**config.mk**
```make
export PLATFORM = asap7
export DESIGN_NAME = dmem_access_unit
export DESIGN_NICKNAME = d
export VERILOG_FILES = /design/src/rtl/dmem_access_unit.sv
export SDC_FILE = /design/constraint.sdc
export NUM_CORES = 1
export LEC_CHECK = 0
export BUFFER_PORTS_ARGS = -buffer_cell BUFx2_ASAP7_75t_R
export CAP_MARGIN = 20
export CELL_PAD_IN_SITES_DETAIL_PLACEMENT = 0
export CELL_PAD_IN_SITES_GLOBAL_PLACEMENT = 1
export CORE_UTILIZATION = 28
export CORNER = BC
export CTS_CLUSTER_DIAMETER = 40
export DETAILED_ROUTE_END_ITERATION = 8
export GPL_ROUTABILITY_DRIVEN = 0
export PLACE_DENSITY_LB_ADDON = 0.1
export SYNTH_ARGS = -nofsm -noshare
export SYNTH_HDL_FRONTEND = slang
export SYNTH_SLANG_ARGS = --single-unit
```
**constraint.sdc**
```tcl
# times in ps, capacitances in fF
create_clock -name i_clk -period 210 [get_ports i_clk]
set_input_delay 0 -clock i_clk [delete_from_list [all_inputs] [get_ports i_clk]]
set_output_delay 0 -clock i_clk [all_outputs]
set_load 10 [all_outputs]
```
**src/rtl/dmem_access_unit.sv**
```systemverilog
// Load/store initiator for a byte-banked synchronous data memory.
// One access in flight: request accept -> (READ for loads) -> registered response.
module dmem_access_unit #(
  parameter int ADDRESS_WIDTH = 32,
  parameter int DATA_WIDTH    = 32,
  parameter int ADDRESS_LIMIT = 4096
) (
  input  logic                     i_clk,
  input  logic                     i_rst,
  input  logic                     i_req_valid,
  output logic                     o_req_ready,
  input  logic                     i_req_we,
  input  logic [1:0]               i_req_size,
  input  logic                     i_req_signed,
  input  logic [ADDRESS_WIDTH-1:0] i_req_addr,
  input  logic [DATA_WIDTH-1:0]    i_req_wdata,
  output logic                     o_resp_valid,
  input  logic                     i_resp_ready,
  output logic [DATA_WIDTH-1:0]    o_resp_rdata,
  output logic                     o_resp_fault,
  output logic                     o_mea,
  output logic [DATA_WIDTH/8-1:0]  o_wea,
  output logic [ADDRESS_WIDTH-1:0] o_adra,
  output logic [DATA_WIDTH-1:0]    o_da,
  output logic                     o_meb,
  output logic [ADDRESS_WIDTH-1:0] o_adrb,
  input  logic [DATA_WIDTH-1:0]    i_qb
);

  localparam int BANK_NUM = DATA_WIDTH / 8;

  // Handshakes: a transfer happens on a rising edge where valid and ready are
  // both high; the sender holds its payload stable until that edge.
  typedef enum logic [1:0] {IDLE = 2'd0, READ = 2'd1, RESP = 2'd2} state_e;

  state_e                  state_q, state_d;
  logic [1:0]              size_q, size_d;
  logic                    signed_q, signed_d;
  logic [DATA_WIDTH-1:0]   rdata_q, rdata_d;
  logic                    fault_q, fault_d;

  logic [ADDRESS_WIDTH:0]  nbytes;
  logic [ADDRESS_WIDTH:0]  end_addr;
  logic                    req_fault;
  logic [BANK_NUM-1:0]     wea_w;
  logic [DATA_WIDTH-1:0]   load_data;

  // End address is one bit wider than the address so top-of-space accesses cannot wrap.
  always_comb begin
    nbytes = (ADDRESS_WIDTH+1)'(4);
    wea_w  = '1;
    case (i_req_size)
      2'd0: begin nbytes = (ADDRESS_WIDTH+1)'(1); wea_w = BANK_NUM'(1); end
      2'd1: begin nbytes = (ADDRESS_WIDTH+1)'(2); wea_w = BANK_NUM'(3); end
      default: ;
    endcase
    end_addr  = {1'b0, i_req_addr} + nbytes;
    req_fault = (i_req_size == 2'd3) ||
                (end_addr > (ADDRESS_WIDTH+1)'(ADDRESS_LIMIT));
  end

  always_comb begin
    load_data = i_qb;
    case (size_q)
      2'd0: load_data = {{(DATA_WIDTH-8){signed_q & i_qb[7]}}, i_qb[7:0]};
      2'd1: load_data = {{(DATA_WIDTH-16){signed_q & i_qb[15]}}, i_qb[15:0]};
      default: ;
    endcase
  end

  always_comb begin
    state_d     = state_q;
    size_d      = size_q;
    signed_d    = signed_q;
    rdata_d     = rdata_q;
    fault_d     = fault_q;
    o_req_ready = 1'b0;
    o_mea       = 1'b0;
    o_meb       = 1'b0;
    o_wea       = '0;
    unique case (state_q)
      IDLE: begin
        // Ready is masked during reset so no strobe can escape while reset is held.
        o_req_ready = !i_rst;
        if (i_req_valid && !i_rst) begin
          rdata_d = '0;
          fault_d = req_fault;
          if (req_fault) begin
            state_d = RESP;
          end else if (i_req_we) begin
            o_mea   = 1'b1;
            o_wea   = wea_w;
            state_d = RESP;
          end else begin
            o_meb    = 1'b1;
            size_d   = i_req_size;
            signed_d = i_req_signed;
            state_d  = READ;
          end
        end
      end
      READ: begin
        rdata_d = load_data;
        fault_d = 1'b0;
        state_d = RESP;
      end
      RESP: begin
        if (i_resp_ready) state_d = IDLE;
      end
      default: state_d = IDLE;
    endcase
  end

  always_ff @(posedge i_clk or posedge i_rst) begin
    if (i_rst) begin
      state_q  <= IDLE;
      size_q   <= 2'd0;
      signed_q <= 1'b0;
      rdata_q  <= '0;
      fault_q  <= 1'b0;
    end else begin
      state_q  <= state_d;
      size_q   <= size_d;
      signed_q <= signed_d;
      rdata_q  <= rdata_d;
      fault_q  <= fault_d;
    end
  end

  assign o_adra       = i_req_addr;
  assign o_adrb       = i_req_addr;
  assign o_da         = i_req_wdata;
  assign o_resp_valid = (state_q == RESP);
  assign o_resp_rdata = rdata_q;
  assign o_resp_fault = fault_q;

endmodule

```
**asap7_excerpts/config.mk**
```make
# Excerpt of asap7/config.mk
# A value set with ?= is a default, which the design's own settings replace.
export DONT_USE_CELLS          = *x1p*_ASAP7* *xp*_ASAP7*
export DONT_USE_CELLS          += SDF* ICG*
export MIN_ROUTING_LAYER       ?= M2
export MIN_CLK_ROUTING_LAYER   ?= M4
export MAX_ROUTING_LAYER       ?= M7
```
**asap7_excerpts/tech.lef**
```lef
# Excerpt of asap7/lef/asap7_tech_1x_201209.lef
LAYER M1
  TYPE ROUTING ;
  DIRECTION VERTICAL ;
  PITCH 0.036 ;
  WIDTH 0.018 ;
END M1
LAYER M2
  TYPE ROUTING ;
  DIRECTION HORIZONTAL ;
  WIDTH 0.018 ;
  PITCH 0.045 0.036 ;
END M2
LAYER M3
  TYPE ROUTING ;
  DIRECTION VERTICAL ;
  PITCH 0.036 ;
  WIDTH 0.018 ;
END M3
LAYER M4
  TYPE ROUTING ;
  DIRECTION HORIZONTAL ;
  PITCH 0.048 ;
  WIDTH 0.024 ;
END M4
LAYER M5
  TYPE ROUTING ;
  DIRECTION VERTICAL ;
  PITCH 0.048 ;
  WIDTH 0.024 ;
END M5
LAYER M6
  TYPE ROUTING ;
  DIRECTION HORIZONTAL ;
  PITCH 0.064 ;
  WIDTH 0.032 ;
END M6
LAYER M7
  TYPE ROUTING ;
  DIRECTION VERTICAL ;
  PITCH 0.064 ;
  WIDTH 0.032 ;
  TYPE ROUTING ;
  DIRECTION VERTICAL ;
END M7
# Excerpt of asap7/lef/asap7sc7p5t_28_R_1x_220121a.lef
SITE asap7sc7p5t
  CLASS CORE ;
  SIZE 0.054 BY 0.270 ;
END asap7sc7p5t
```
**asap7_excerpts/setRC.tcl**
```tcl
# Excerpt of asap7/setRC.tcl
# kohm/um and fF/um, for estimates until the routed wires are extracted.
set_layer_rc -layer M2 -resistance 4.62311E-02 -capacitance 1.84542E-01
set_layer_rc -layer M3 -resistance 3.63251E-02 -capacitance 1.53955E-01
set_layer_rc -layer M4 -resistance 2.03083E-02 -capacitance 1.89434E-01
set_layer_rc -layer M5 -resistance 1.93005E-02 -capacitance 1.71593E-01
set_layer_rc -layer M6 -resistance 1.18619E-02 -capacitance 1.76146E-01
set_layer_rc -layer M7 -resistance 1.25311E-02 -capacitance 1.47030E-01
set_wire_rc -signal -resistance 3.23151E-02 -capacitance 1.73323E-01
set_wire_rc -clock -resistance 5.13971E-02 -capacitance 1.44549E-01
```
**asap7_excerpts/cells.lib**
```liberty
/* Parts of the Liberty data used for synthesis and timing (excerpt, values as in the source).
   Cells: for some kinds of gate, the type with the most instances after synthesis of the first run.
   It also covers part of the worst setup path after synthesis of the first run. Some of that path's
   arcs have their delay table, with only the index points near the path's slews and loads. Of an
   arc's conditions, only those that set its delay on the path are kept. Units and nominal
   conditions, the same in each file, are given once. Everything else is left out. */
/* asap7/lib/NLDM/asap7sc7p5t_AO_RVT_FF_nldm_211120.lib.gz */
library (asap7sc7p5t_AO_RVT_FF_nldm_211120) {
  delay_model : table_lookup;
  capacitive_load_unit (1,ff);
  leakage_power_unit : "1pW";
  time_unit : "1ps";
  voltage_unit : "1V";
  nom_temperature : 0;
  nom_voltage : 0.77;
  operating_conditions (PVT_0P77V_0C) {
    process : 1;
    temperature : 0;
    voltage : 0.77;
  }
  lu_table_template (delay_template_7x7_x1) {
    variable_1 : input_net_transition;
    variable_2 : total_output_net_capacitance;
  }
  cell (AO21x1_ASAP7_75t_R) {
    area : 0.08748;
    pin (Y) {
      direction : output;
      function : "(A1 * A2) + (B)";
      timing () {
        related_pin : "B";
        timing_sense : positive_unate;
        timing_type : combinational;
        when : "(!A1 * A2)";
        cell_rise (delay_template_7x7_x1) {
          index_1 ("10, 20, 40");
          index_2 ("0.72, 1.44");
          values ( \
            "11.8318, 13.9384", \
            "13.9533, 16.1035", \
            "16.7949, 18.9545" \
          );
        }
      }
    }
    pin (A1) {
      direction : input;
      capacitance : 0.620008;
    }
    pin (A2) {
      direction : input;
      capacitance : 0.634173;
    }
    pin (B) {
      direction : input;
      capacitance : 0.634463;
    }
  }
}
/* asap7/lib/NLDM/asap7sc7p5t_INVBUF_RVT_FF_nldm_220122.lib.gz */
library (asap7sc7p5t_INVBUF_RVT_FF_nldm_211120) {
  lu_table_template (delay_template_7x7_x1) {
    variable_1 : input_net_transition;
    variable_2 : total_output_net_capacitance;
  }
  cell (BUFx2_ASAP7_75t_R) {
    area : 0.0729;
    leakage_power () {
      value : 86.9786;
    }
    pin (Y) {
      direction : output;
      function : "A";
      timing () {
        related_pin : "A";
        timing_sense : positive_unate;
        timing_type : combinational;
        cell_rise (delay_template_7x7_x1) {
          index_1 ("40, 80, 160");
          index_2 ("2.88, 5.76, 11.52");
          values ( \
            "23.184, 27.2907, 35.1222", \
            "28.1015, 32.3042, 40.0777", \
            "34.398, 38.8072, 46.5747" \
          );
        }
      }
    }
    pin (A) {
      direction : input;
      capacitance : 0.577042;
    }
  }
  cell (INVx1_ASAP7_75t_R) {
    area : 0.04374;
    leakage_power () {
      value : 32.6162;
    }
    pin (Y) {
      direction : output;
      function : "!A";
    }
    pin (A) {
      direction : input;
      capacitance : 0.683716;
    }
  }
}
/* asap7/lib/NLDM/asap7sc7p5t_OA_RVT_FF_nldm_211120.lib.gz */
library (asap7sc7p5t_OA_RVT_FF_nldm_211120) {
  lu_table_template (delay_template_7x7_x1) {
    variable_1 : input_net_transition;
    variable_2 : total_output_net_capacitance;
  }
  cell (OA211x2_ASAP7_75t_R) {
    area : 0.11664;
    pin (Y) {
      direction : output;
      function : "(A1 * B * C) + (A2 * B * C)";
      timing () {
        related_pin : "B";
        timing_sense : positive_unate;
        timing_type : combinational;
        when : "(A1 * !A2 * C)";
        cell_rise (delay_template_7x7_x1) {
          index_1 ("5, 10, 20, 40");
          index_2 ("1.44, 2.88");
          values ( \
            "19.9853, 22.859", \
            "21.0047, 23.8775", \
            "23.1398, 26.0131", \
            "26.4805, 29.3783" \
          );
        }
      }
    }
    pin (A1) {
      direction : input;
      capacitance : 0.541166;
    }
    pin (A2) {
      direction : input;
      capacitance : 0.570419;
    }
    pin (B) {
      direction : input;
      capacitance : 0.437017;
    }
    pin (C) {
      direction : input;
      capacitance : 0.447261;
    }
  }
}
/* asap7/lib/NLDM/asap7sc7p5t_SIMPLE_RVT_FF_nldm_211120.lib.gz */
library (asap7sc7p5t_SIMPLE_RVT_FF_nldm_250407) {
  lu_table_template (delay_template_7x7) {
    variable_1 : input_net_transition;
    variable_2 : total_output_net_capacitance;
  }
  cell (AND4x1_ASAP7_75t_R) {
    area : 0.10206;
    pin (Y) {
      direction : output;
      function : "(A * B * C * D)";
      timing () {
        related_pin : "C";
        timing_sense : positive_unate;
        timing_type : combinational;
        cell_rise (delay_template_7x7) {
          index_1 ("5, 10");
          index_2 ("1.44, 2.88");
          values ( \
            "24.1138, 28.9572", \
            "24.868, 29.7015" \
          );
        }
      }
    }
    pin (A) {
      direction : input;
      capacitance : 0.65759;
    }
    pin (B) {
      direction : input;
      capacitance : 0.613859;
    }
    pin (C) {
      direction : input;
      capacitance : 0.612111;
    }
    pin (D) {
      direction : input;
      capacitance : 0.630056;
    }
  }
}
/* asap7/lib/NLDM/asap7sc7p5t_SEQ_RVT_FF_nldm_220123.lib */
library (asap7sc7p5t_SEQ_RVT_FF_nldm_220123) {
  cell (DFFASRHQNx1_ASAP7_75t_R) {
    area : 0.37908;
    leakage_power () {
      value : 190.671;
    }
    pin (QN) {
      direction : output;
      function : "IQN";
    }
    pin (CLK) {
      direction : input;
      capacitance : 0.503152;
    }
    pin (D) {
      direction : input;
      capacitance : 0.623429;
    }
    pin (RESETN) {
      direction : input;
      capacitance : 0.802909;
    }
    pin (SETN) {
      direction : input;
      capacitance : 1.16446;
    }
    ff (IQN,IQNN) {
      clear : "!SETN";
      clocked_on : "CLK";
      next_state : "!D";
      preset : "!RESETN";
    }
  }
}
```
== Cells and area after synthesis of the first run, for the excerpt's cell types ==
Cells by type
  BUFx2: count 112, total area 8.165 µm²
  INVx1: count 48, total area 2.100 µm²
  DFFASRHQNx1: count 38, total area 14.405 µm²
  AO21x1: count 31, total area 2.712 µm²
  AND4x1: count 11, total area 1.123 µm²
  OA211x2: count 3, total area 0.350 µm²
  other types (29): count 147, total area 17.073 µm²
  all cells: count 390, total area 45.927 µm²

== Cell delays on the worst setup path before layout of the first run ==
Ideal clock, no wire load.
Start of the path
  path kind: input port to output port
  input arrival: 0.0 ps
Arc by arc
  AND4x2: arc D to Y, edges rise to rise, slew at the input 0.0 ps, load 3.31 fF, cell delay 29.7 ps
  OA211x2: arc B to Y, edges rise to rise, slew at the input 17.9 ps, load 1.33 fF, cell delay 22.5 ps
  BUFx6f: arc A to Y, edges rise to rise, slew at the input 9.9 ps, load 6.36 fF, cell delay 14.7 ps
  AND4x1: arc C to Y, edges rise to rise, slew at the input 9.7 ps, load 1.87 fF, cell delay 26.3 ps
  AO21x1: arc B to Y, edges rise to rise, slew at the input 17.2 ps, load 1.04 fF, cell delay 14.3 ps
  AND5x2: arc D to Y, edges rise to rise, slew at the input 9.9 ps, load 1.87 fF, cell delay 30.6 ps
  AND3x1: arc C to Y, edges rise to rise, slew at the input 13.5 ps, load 2.72 fF, cell delay 24.8 ps
  AND3x1: arc B to Y, edges rise to rise, slew at the input 20.7 ps, load 10.58 fF, cell delay 47.5 ps
  BUFx2: arc A to Y, edges rise to rise, slew at the input 65.6 ps, load 10.00 fF, cell delay 36.2 ps
At the end point
  data arrival time: 246.6 ps
  data required time: 210.0 ps
  setup slack: -36.6 ps

==> flow_summary.json, run 1 <==
{
  "die_width_um": 14.81,
  "synth_comb_area_leader": "compound AO/OA/AOI/OAI gates",
  "netlist.area_leader.share_pct": 31.37,
  "cts_tree": "done",
  "placedInstanceArea_um2": 59.40,
  "synth_top_cell_by_area": "DFFASRHQNx1",
  "wirelength_um": 1315,
  "final-hold-violation-count": 0,
  "drt-pass1-iter-count": 4,
  "cts-root-buf": "BUFx4",
  "core_area_um2": 161.7,
  "comb_power_share_pct": 45.2,
  "initial_core_util_pct": 28.40,
  "globalRoute.totalOverflow": 0,
  "synth_warnings": 1,
  "worstMarginPinSlew_ps": 85.17,
  "slowest_delay_ps": 30,
  "rr_startpoint": "state_q[1]$_DFFE_PP0P_",
  "hold_start": "i_req_wdata[31]",
  "diodes": 0,
  "die_h_um": 14.81,
  "worstSetupStartpoint": "i_req_addr[3]",
  "power-per-cell-area_mw_per_mm2": 9841,
  "ys_seq_area_share_pct": 31.37,
  "clockBufferDepth": 2,
  "required_ps": 210,
  "crit_arrival_ps": 205,
  "clock_latency_ps": 41,
  "io_buffers": 176,
  "grt.total_usage_pct": 6.908,
  "crit_path_start_kind": "input pin",
  "async_reset_ff_share_pct": 100.0,
  "slowest_stage": "AND4x2",
  "drv_cap": 0,
  "p_int_uw": 381.5,
  "synth.most_common_cell": "BUFx2",
  "drtAntennaViolNets": 0,
  "rsz0062_at_grt": "true",
  "final_nets": 732,
  "cts_buffers": 5,
  "synthTopCellsByArea": "DFFASRHQNx1, BUFx2, AO32x1, AO21x1, INVx1",
  "drt_iter0_drc": 97,
  "fin_ws_ps": 5.073,
  "num_io_pins": 241,
  "ir_drop_mv": 2.542,
  "avgSynthCellArea_um2": 0.1178,
  "drive_above_1_share_pct": 58.51,
  "status": "complete, no violations",
  "p_sw_uw": 277.9,
  "setup_viol": 0,
  "timing.slew.headroom_pct": 73.38,
  "vias": 4366,
  "dp_hpwl_um": 1022,
  "drt-vias-per-instance": 6.039,
  "hold_path.class": "input pin to output port",
  "final.setup_skew_ps": 1.745,
  "rows": 47,
  "wl_per_cell_um": 1.819,
  "ys_ff_latch": 38,
  "synth-xor-area-share_pct": 1.048,
  "ys.flop_type": "DFFASRHQNx1",
  "grt_pass1_wl_um": 1945,
  "p_seq_share_pct": 23.4,
  "grt_pass1_vias": 4308,
  "preCtsSetupSlack_ps": -5.672,
  "period_minus_slack_ps": 204.9,
  "grt_max_degree": 40,
  "end_kind": "output port",
  "netlist-cell-type-count": 35,
  "synth_area_um2": 45.93,
  "yosys.area_share.simple_pct": 17.49,
  "crit_type": "input pin to output port",
  "holdWs_ps": 0.2045,
  "htreeDepth": 2,
  "cts.sinks": 38,
  "fmax_mhz": 4880,
  "synthCells": 390,
  "area_growth_pct": 45.90,
  "dieArea_um2": 219.2,
  "power_leakage_uw": 0.03805,
  "period_share_pct": 97.58,
  "cp_max_fo": 4,
  "clockPowerShare_pct": 31.4,
  "synth_common_cells": "BUFx2, INVx1, DFFASRHQNx1",
  "drv_slew": 0,
  "drc_errors": 0,
  "synth-compound-area-share_pct": 26.51,
  "switching_share_pct": 42.14,
  "design_area_um2": 67.01,
  "path_cells": "BUFx6f > AND4x2 > AND4x2 > BUFx3 > AO31x2 > OAI21x1 > AND5x2 > AND3x4 > OA211x2 > BUFx6f",
  "synth_fa_ha_area_share_pct": 0
}
==> power groups by stage <==
stage	clock (uW)	sequential, uW	combinational (uW)
CTS	212	154	297
detailed placement	0	159	267
finish	207	154	298
global placement	0	159	267
floorplan	0	159	244
global route	217	154	309
==> layout make-up <==
cell class	count	area, um2
repair buffers	309	23.84
clock buffers	8	0.9914
inverters	48	2.114
multi-input cells	188	21.26
tie cells	38	1.662
flip-flops and latches	38	14.41
well taps	94	2.741
fillers	897	94.71
==> through the flow <==
step / util, % / std cells / total power, uW / setup TNS, ps
floorplan: - / 427 / 402.2 / 0
global placement: 36.73 / 634 / 425.4 / -18.78
detailed placement: 36.73 / 634 / 425.3 / -27.63
CTS: 41.05 / 721 / 663.4 / -2.060
global route: 41.44 / 723 / 680.4 / -1.542
finish: 41.44 / 723 / 659.4 / 0
==> state kept, by name (all words and copies together), names as in the netlist <==
name	flops
signed_q	1
o_resp_fault	1
state_q	2
o_resp_rdata	32
size_q	2
==> worst max-delay path, delay by kind of cell <==
kind	cells	cell delay, ps
simple gates	4	104
compound gates	3	56
buf+inv	3	42
==> worst paths after layout <==
kind	to	slack (ps)	depth (start not counted)
min in group asynchronous	o_resp_rdata[7]$_DFFE_PP0P_	2	4
hold reg to reg	o_resp_fault$_DFFE_PP0P_	39	1
setup / recovery	o_wea[1]	5	10
hold / removal	o_da[31]	0.2	0
setup reg to reg	o_resp_rdata[5]$_DFFE_PP0P_	6	6
max in group asynchronous	o_resp_rdata[25]$_DFFE_PP0P_	188	4
==> repair_timing <==
item,in CTS,in global routing
setup endpoints to repair,6,4
resized for setup,12,14
pin swaps,0,8
hold buffers,79,0
setup buffers,0,1
cloned,0,1
hold endpoints to repair,74,0
==> per-layer routing <==
layer | GRT usage [%] | routed length (um) | vias to the layer above
M2 | 13.49 | 456 | 2220
M6 | 0.3604 | 4 | 0
M1 | - | - | 1698
M4 | 2.879 | 139 | 132
M3 | 14.21 | 622 | 294
M5 | 2.882 | 92 | 22
M7 | 0 | 0 | -
==> layout by cell type (no fill, tap or decap), drive strengths merged, types with 3 or more instances in the layout <==
master,synthesis,final
OR3,3,3
AO31,5,5
DFFASRHQN,38,38
AND4,12,12
AOI21,11,11
AND3,19,19
OA21,9,9
OR2,6,6
INV,48,48
BUF,116,317
OR4,3,3
TIEHI,1,38
AO21,32,32
AND2,9,9
NAND2,11,11
AO32,25,25
OA211,3,4
NAND3,6,6
OAI21,14,14
OR5,6,6
==> cells by family after synthesis <==
logic type | Yosys count
xor+xnor | 3
simple gates | 79
buf+inv | 164
other cells | 1
flops | 38
compound gates | 105
Power figures use the tool's default switching activity.
==> run 2: changes to the inputs <==
- ABC_AREA: unset -> 1
- CORE_UTILIZATION: 28 -> 31
==> run 2 against run 1 <==
Compared with the run above: the flow now finishes with violations (negative setup slack); power increased by 11%; clock power about the same; clock skew increased by 0.18 ps; maximum frequency decreased by 8.7%; largest cell class is now multi-input combinational cells.
==> flow_summary.json, run 2 <==
{
  "grt_max_degree": 40,
  "diodes": 0,
  "globalRoute.totalOverflow": 0,
  "avgSynthCellArea_um2": 0.1166,
  "period_minus_slack_ps": 224.5,
  "die_h_um": 15.41,
  "crit_family": "simple AND/OR/NAND/NOR gates",
  "netlist.area_leader.share_pct": 25.84,
  "drtAntennaViolNets": 0,
  "crit_type": "input pin to output port",
  "grt.total_usage_pct": 7.272,
  "wl_per_cell_um": 1.688,
  "wl_m2_um": 540,
  "power_leakage_uw": 0.04990,
  "grt_pass1_vias": 4911,
  "ys_seq_area_share_pct": 25.84,
  "async_reset_ff_share_pct": 100.0,
  "io_buffers": 176,
  "final_util_pct": 47.10,
  "power-per-cell-area_mw_per_mm2": 8822,
  "ys.flop_type": "DFFASRHQNx1",
  "slowest_stage": "AND3x4",
  "drt-pass1-iter-count": 2,
  "final.setup_skew_ps": 1.923,
  "die_width_um": 15.41,
  "route.m4.wl_um": 92,
  "netlist-cell-type-count": 36,
  "cp_max_fo": 6,
  "wirelength_um": 1462,
  "synth_top_cell_by_area": "DFFASRHQNx1",
  "synthCells": 478,
  "cts_buffers": 5,
  "drt-vias-per-instance": 5.654,
  "mostFrequentLayoutCells": "BUFx2, BUFx3, INVx1, DFFASRHQNx1, TIEHIx1",
  "area_growth_pct": 49.08,
  "final_nets": 872,
  "worstMarginPinSlew_ps": 94.59,
  "drt_iter0_drc": 52,
  "drc_errors": 0,
  "hold_path.class": "input pin to output port",
  "slowest_delay_ps": 21,
  "largest_register_ffs": 32,
  "crit_path_start_kind": "input pin",
  "rows": 49,
  "cts.sinks": 38,
  "dieArea_um2": 237.5,
  "cts-root-buf": "BUFx4",
  "grt_pass1_wl_um": 2309,
  "required_ps": 210,
  "violations": "negative setup slack",
  "clockBufferDepth": 2,
  "clock_latency_ps": 41,
  "ys_ff_latch": 38,
  "final-hold-violation-count": 0,
  "drv_cap": 0,
  "htreeDepth": 2,
  "drv_slew": 0,
  "rsz0062_at_grt": "true",
  "synth_area_um2": 55.75,
  "fmax_mhz": 4455,
  "core_area_um2": 176.5,
  "path_cells": "BUFx2 > NAND2x2 > INVx3 > AND3x4 > BUFx3 > NAND3x2 > NAND2x1 > NAND2x1 > NOR2x1 > NAND2x1 > NOR2x1 > NAND3x2 > NOR2x2 > NAND3x2 > NOR2x2 > BUFx6f",
  "synth_common_cells": "BUFx2, INVx1, DFFASRHQNx1",
  "cp_num_buf_inv": 4,
  "ir_drop_mv": 3.545,
  "cts_tree": "done",
  "fillers": 987,
  "final_common_cell": "BUFx2",
  "timing.slew.headroom_pct": 70.44,
  "synth_warnings": 1,
  "vias": 4896,
  "dp_hpwl_um": 1171,
  "end_kind": "output port",
  "crit_arrival_ps": 224,
  "period_share_pct": 106.9,
  "setup_viol": 6,
  "synthTopCellsByArea": "DFFASRHQNx1, BUFx2, AO32x1, INVx1, NAND3x1",
  "status": "complete, but fails checks",
  "initial_core_util_pct": 31.60,
  "num_io_pins": 241,
  "fin_ws_ps": -14.49,
  "synth.most_common_cell": "BUFx2",
  "power.total_uw": 733.3,
  "drive_above_1_share_pct": 57.03,
  "dr_wl_m3_um": 720,
  "holdWs_ps": 0.2045
}
## run 2: cell types whose count changed after synthesis, moves of 7 or more
cell     before  now
NOR2x2        0   11
INVx1        48   79
AND4x1       11    4
NAND2x2       0   12
NAND2x1      11   30
NAND3x1       6   20
XOR2x2        2    9
NAND3x2       0    7
AO32x1       25   32
OA21x2        9    2
NOR2x1        2   20
NOR3x1        0    8
## run 2: cells by family (layout without fill, tap and decap cells)
| family | after synthesis | count (layout) | share of synthesized area (%) |
|---|---|---|---|
| AO/OA/AOI/OAI | 88 | 89 | 16.95 |
| buffers and inverters | 197 | 449 | 21.71 |
| other | 1 | 38 | 0.07845 |
| XOR/XNOR | 12 | 12 | 3.504 |
| AND/OR/NAND/NOR | 142 | 142 | 31.93 |
| flip-flops | 38 | 38 | 25.84 |
## run 2: where the power goes
group | internal (uW) | switching, uW | total, uW | leakage (uW)
logic | 147 | 225 | 371 | 0.0453
registers | 153 | 0.880 | 154 | 0.00380
clock network | 121 | 87.2 | 208 | 0.000837
## run 2: cell type report
| cell class | count | area (um2) | share of cell area (%) |
|---|---|---|---|
| Tap cell | 98 | 2.858 | 3.438 |
| Clock buffer | 7 | 0.9769 | 1.175 |
| Tie cell | 38 | 1.662 | 2.000 |
| Sequential cell | 38 | 14.41 | 17.33 |
| Inverter | 85 | 3.878 | 4.666 |
| Multi-Input combinational cell | 243 | 30.03 | 36.13 |
| Timing Repair Buffer | 357 | 29.31 | 35.26 |
## run 2: what timing repair did
item                                    CTS  global route
endpoints found under the setup margin    6            11
setup buffers                            10             3
hold buffers                             82             1
endpoints found under the hold margin    74             1
gates resized for setup                  53             7
pin swaps                                35            17
gates cloned                              0             1
## run 2: path summary, 6_finish.rpt
| check | from | end | slack (ps) | cells past startpoint |
|---|---|---|---|---|
| setup / recovery | i_req_addr[13] | o_wea[2] | -14 | 16 |
| hold / removal | i_req_wdata[19] | o_da[19] | 0.2 | 0 |
| setup reg to reg | state_q[1]$_DFFE_PP0P_ | o_resp_rdata[4]$_DFFE_PP0P_ | 21 | 5 |
| hold reg to reg | o_resp_rdata[18]$_DFFE_PP0P_ | o_resp_rdata[18]$_DFFE_PP0P_ | 46 | 2 |
| max in group asynchronous | i_rst | o_resp_rdata[26]$_DFFE_PP0P_ | 183 | 4 |
| min in group asynchronous | i_rst | o_resp_rdata[6]$_DFFE_PP0P_ | 0.4 | 4 |
## run 2: routing by layer
layer  part of all wire [%]  track usage [%]  up-vias
M7                        0                0        -
M6                     0.41           0.4233        0
M5                      7.0            3.202       26
M4                      6.3            1.973      149
M3                       49            15.14      246
M2                       37            14.81     2491
M1                        -                -     1984
## run 2: through the flow
stage	setup WS, ps	cell area (um2)	TNS (ps)	std cells
3_5_place_dp	-35.45	72.42	-361.8	762
6_report	-14.49	83.12	-75.68	866
3_3_place_gp	-30.18	72.42	-313.1	762
5_1_grt	-27.91	83.12	-152.7	866
4_1_cts	-24.40	82.30	-113.6	861
2_1_floorplan	-19.07	57.53	-36.77	515
## run 2: worst reg2reg max path: cells and delay by family (launching register included)
| kind | cells | stage delay (ps) |
|---|---|---|
| buf+inv | 3 | 72 |
| compound gates | 2 | 61 |
| flops | 1 | 44 |
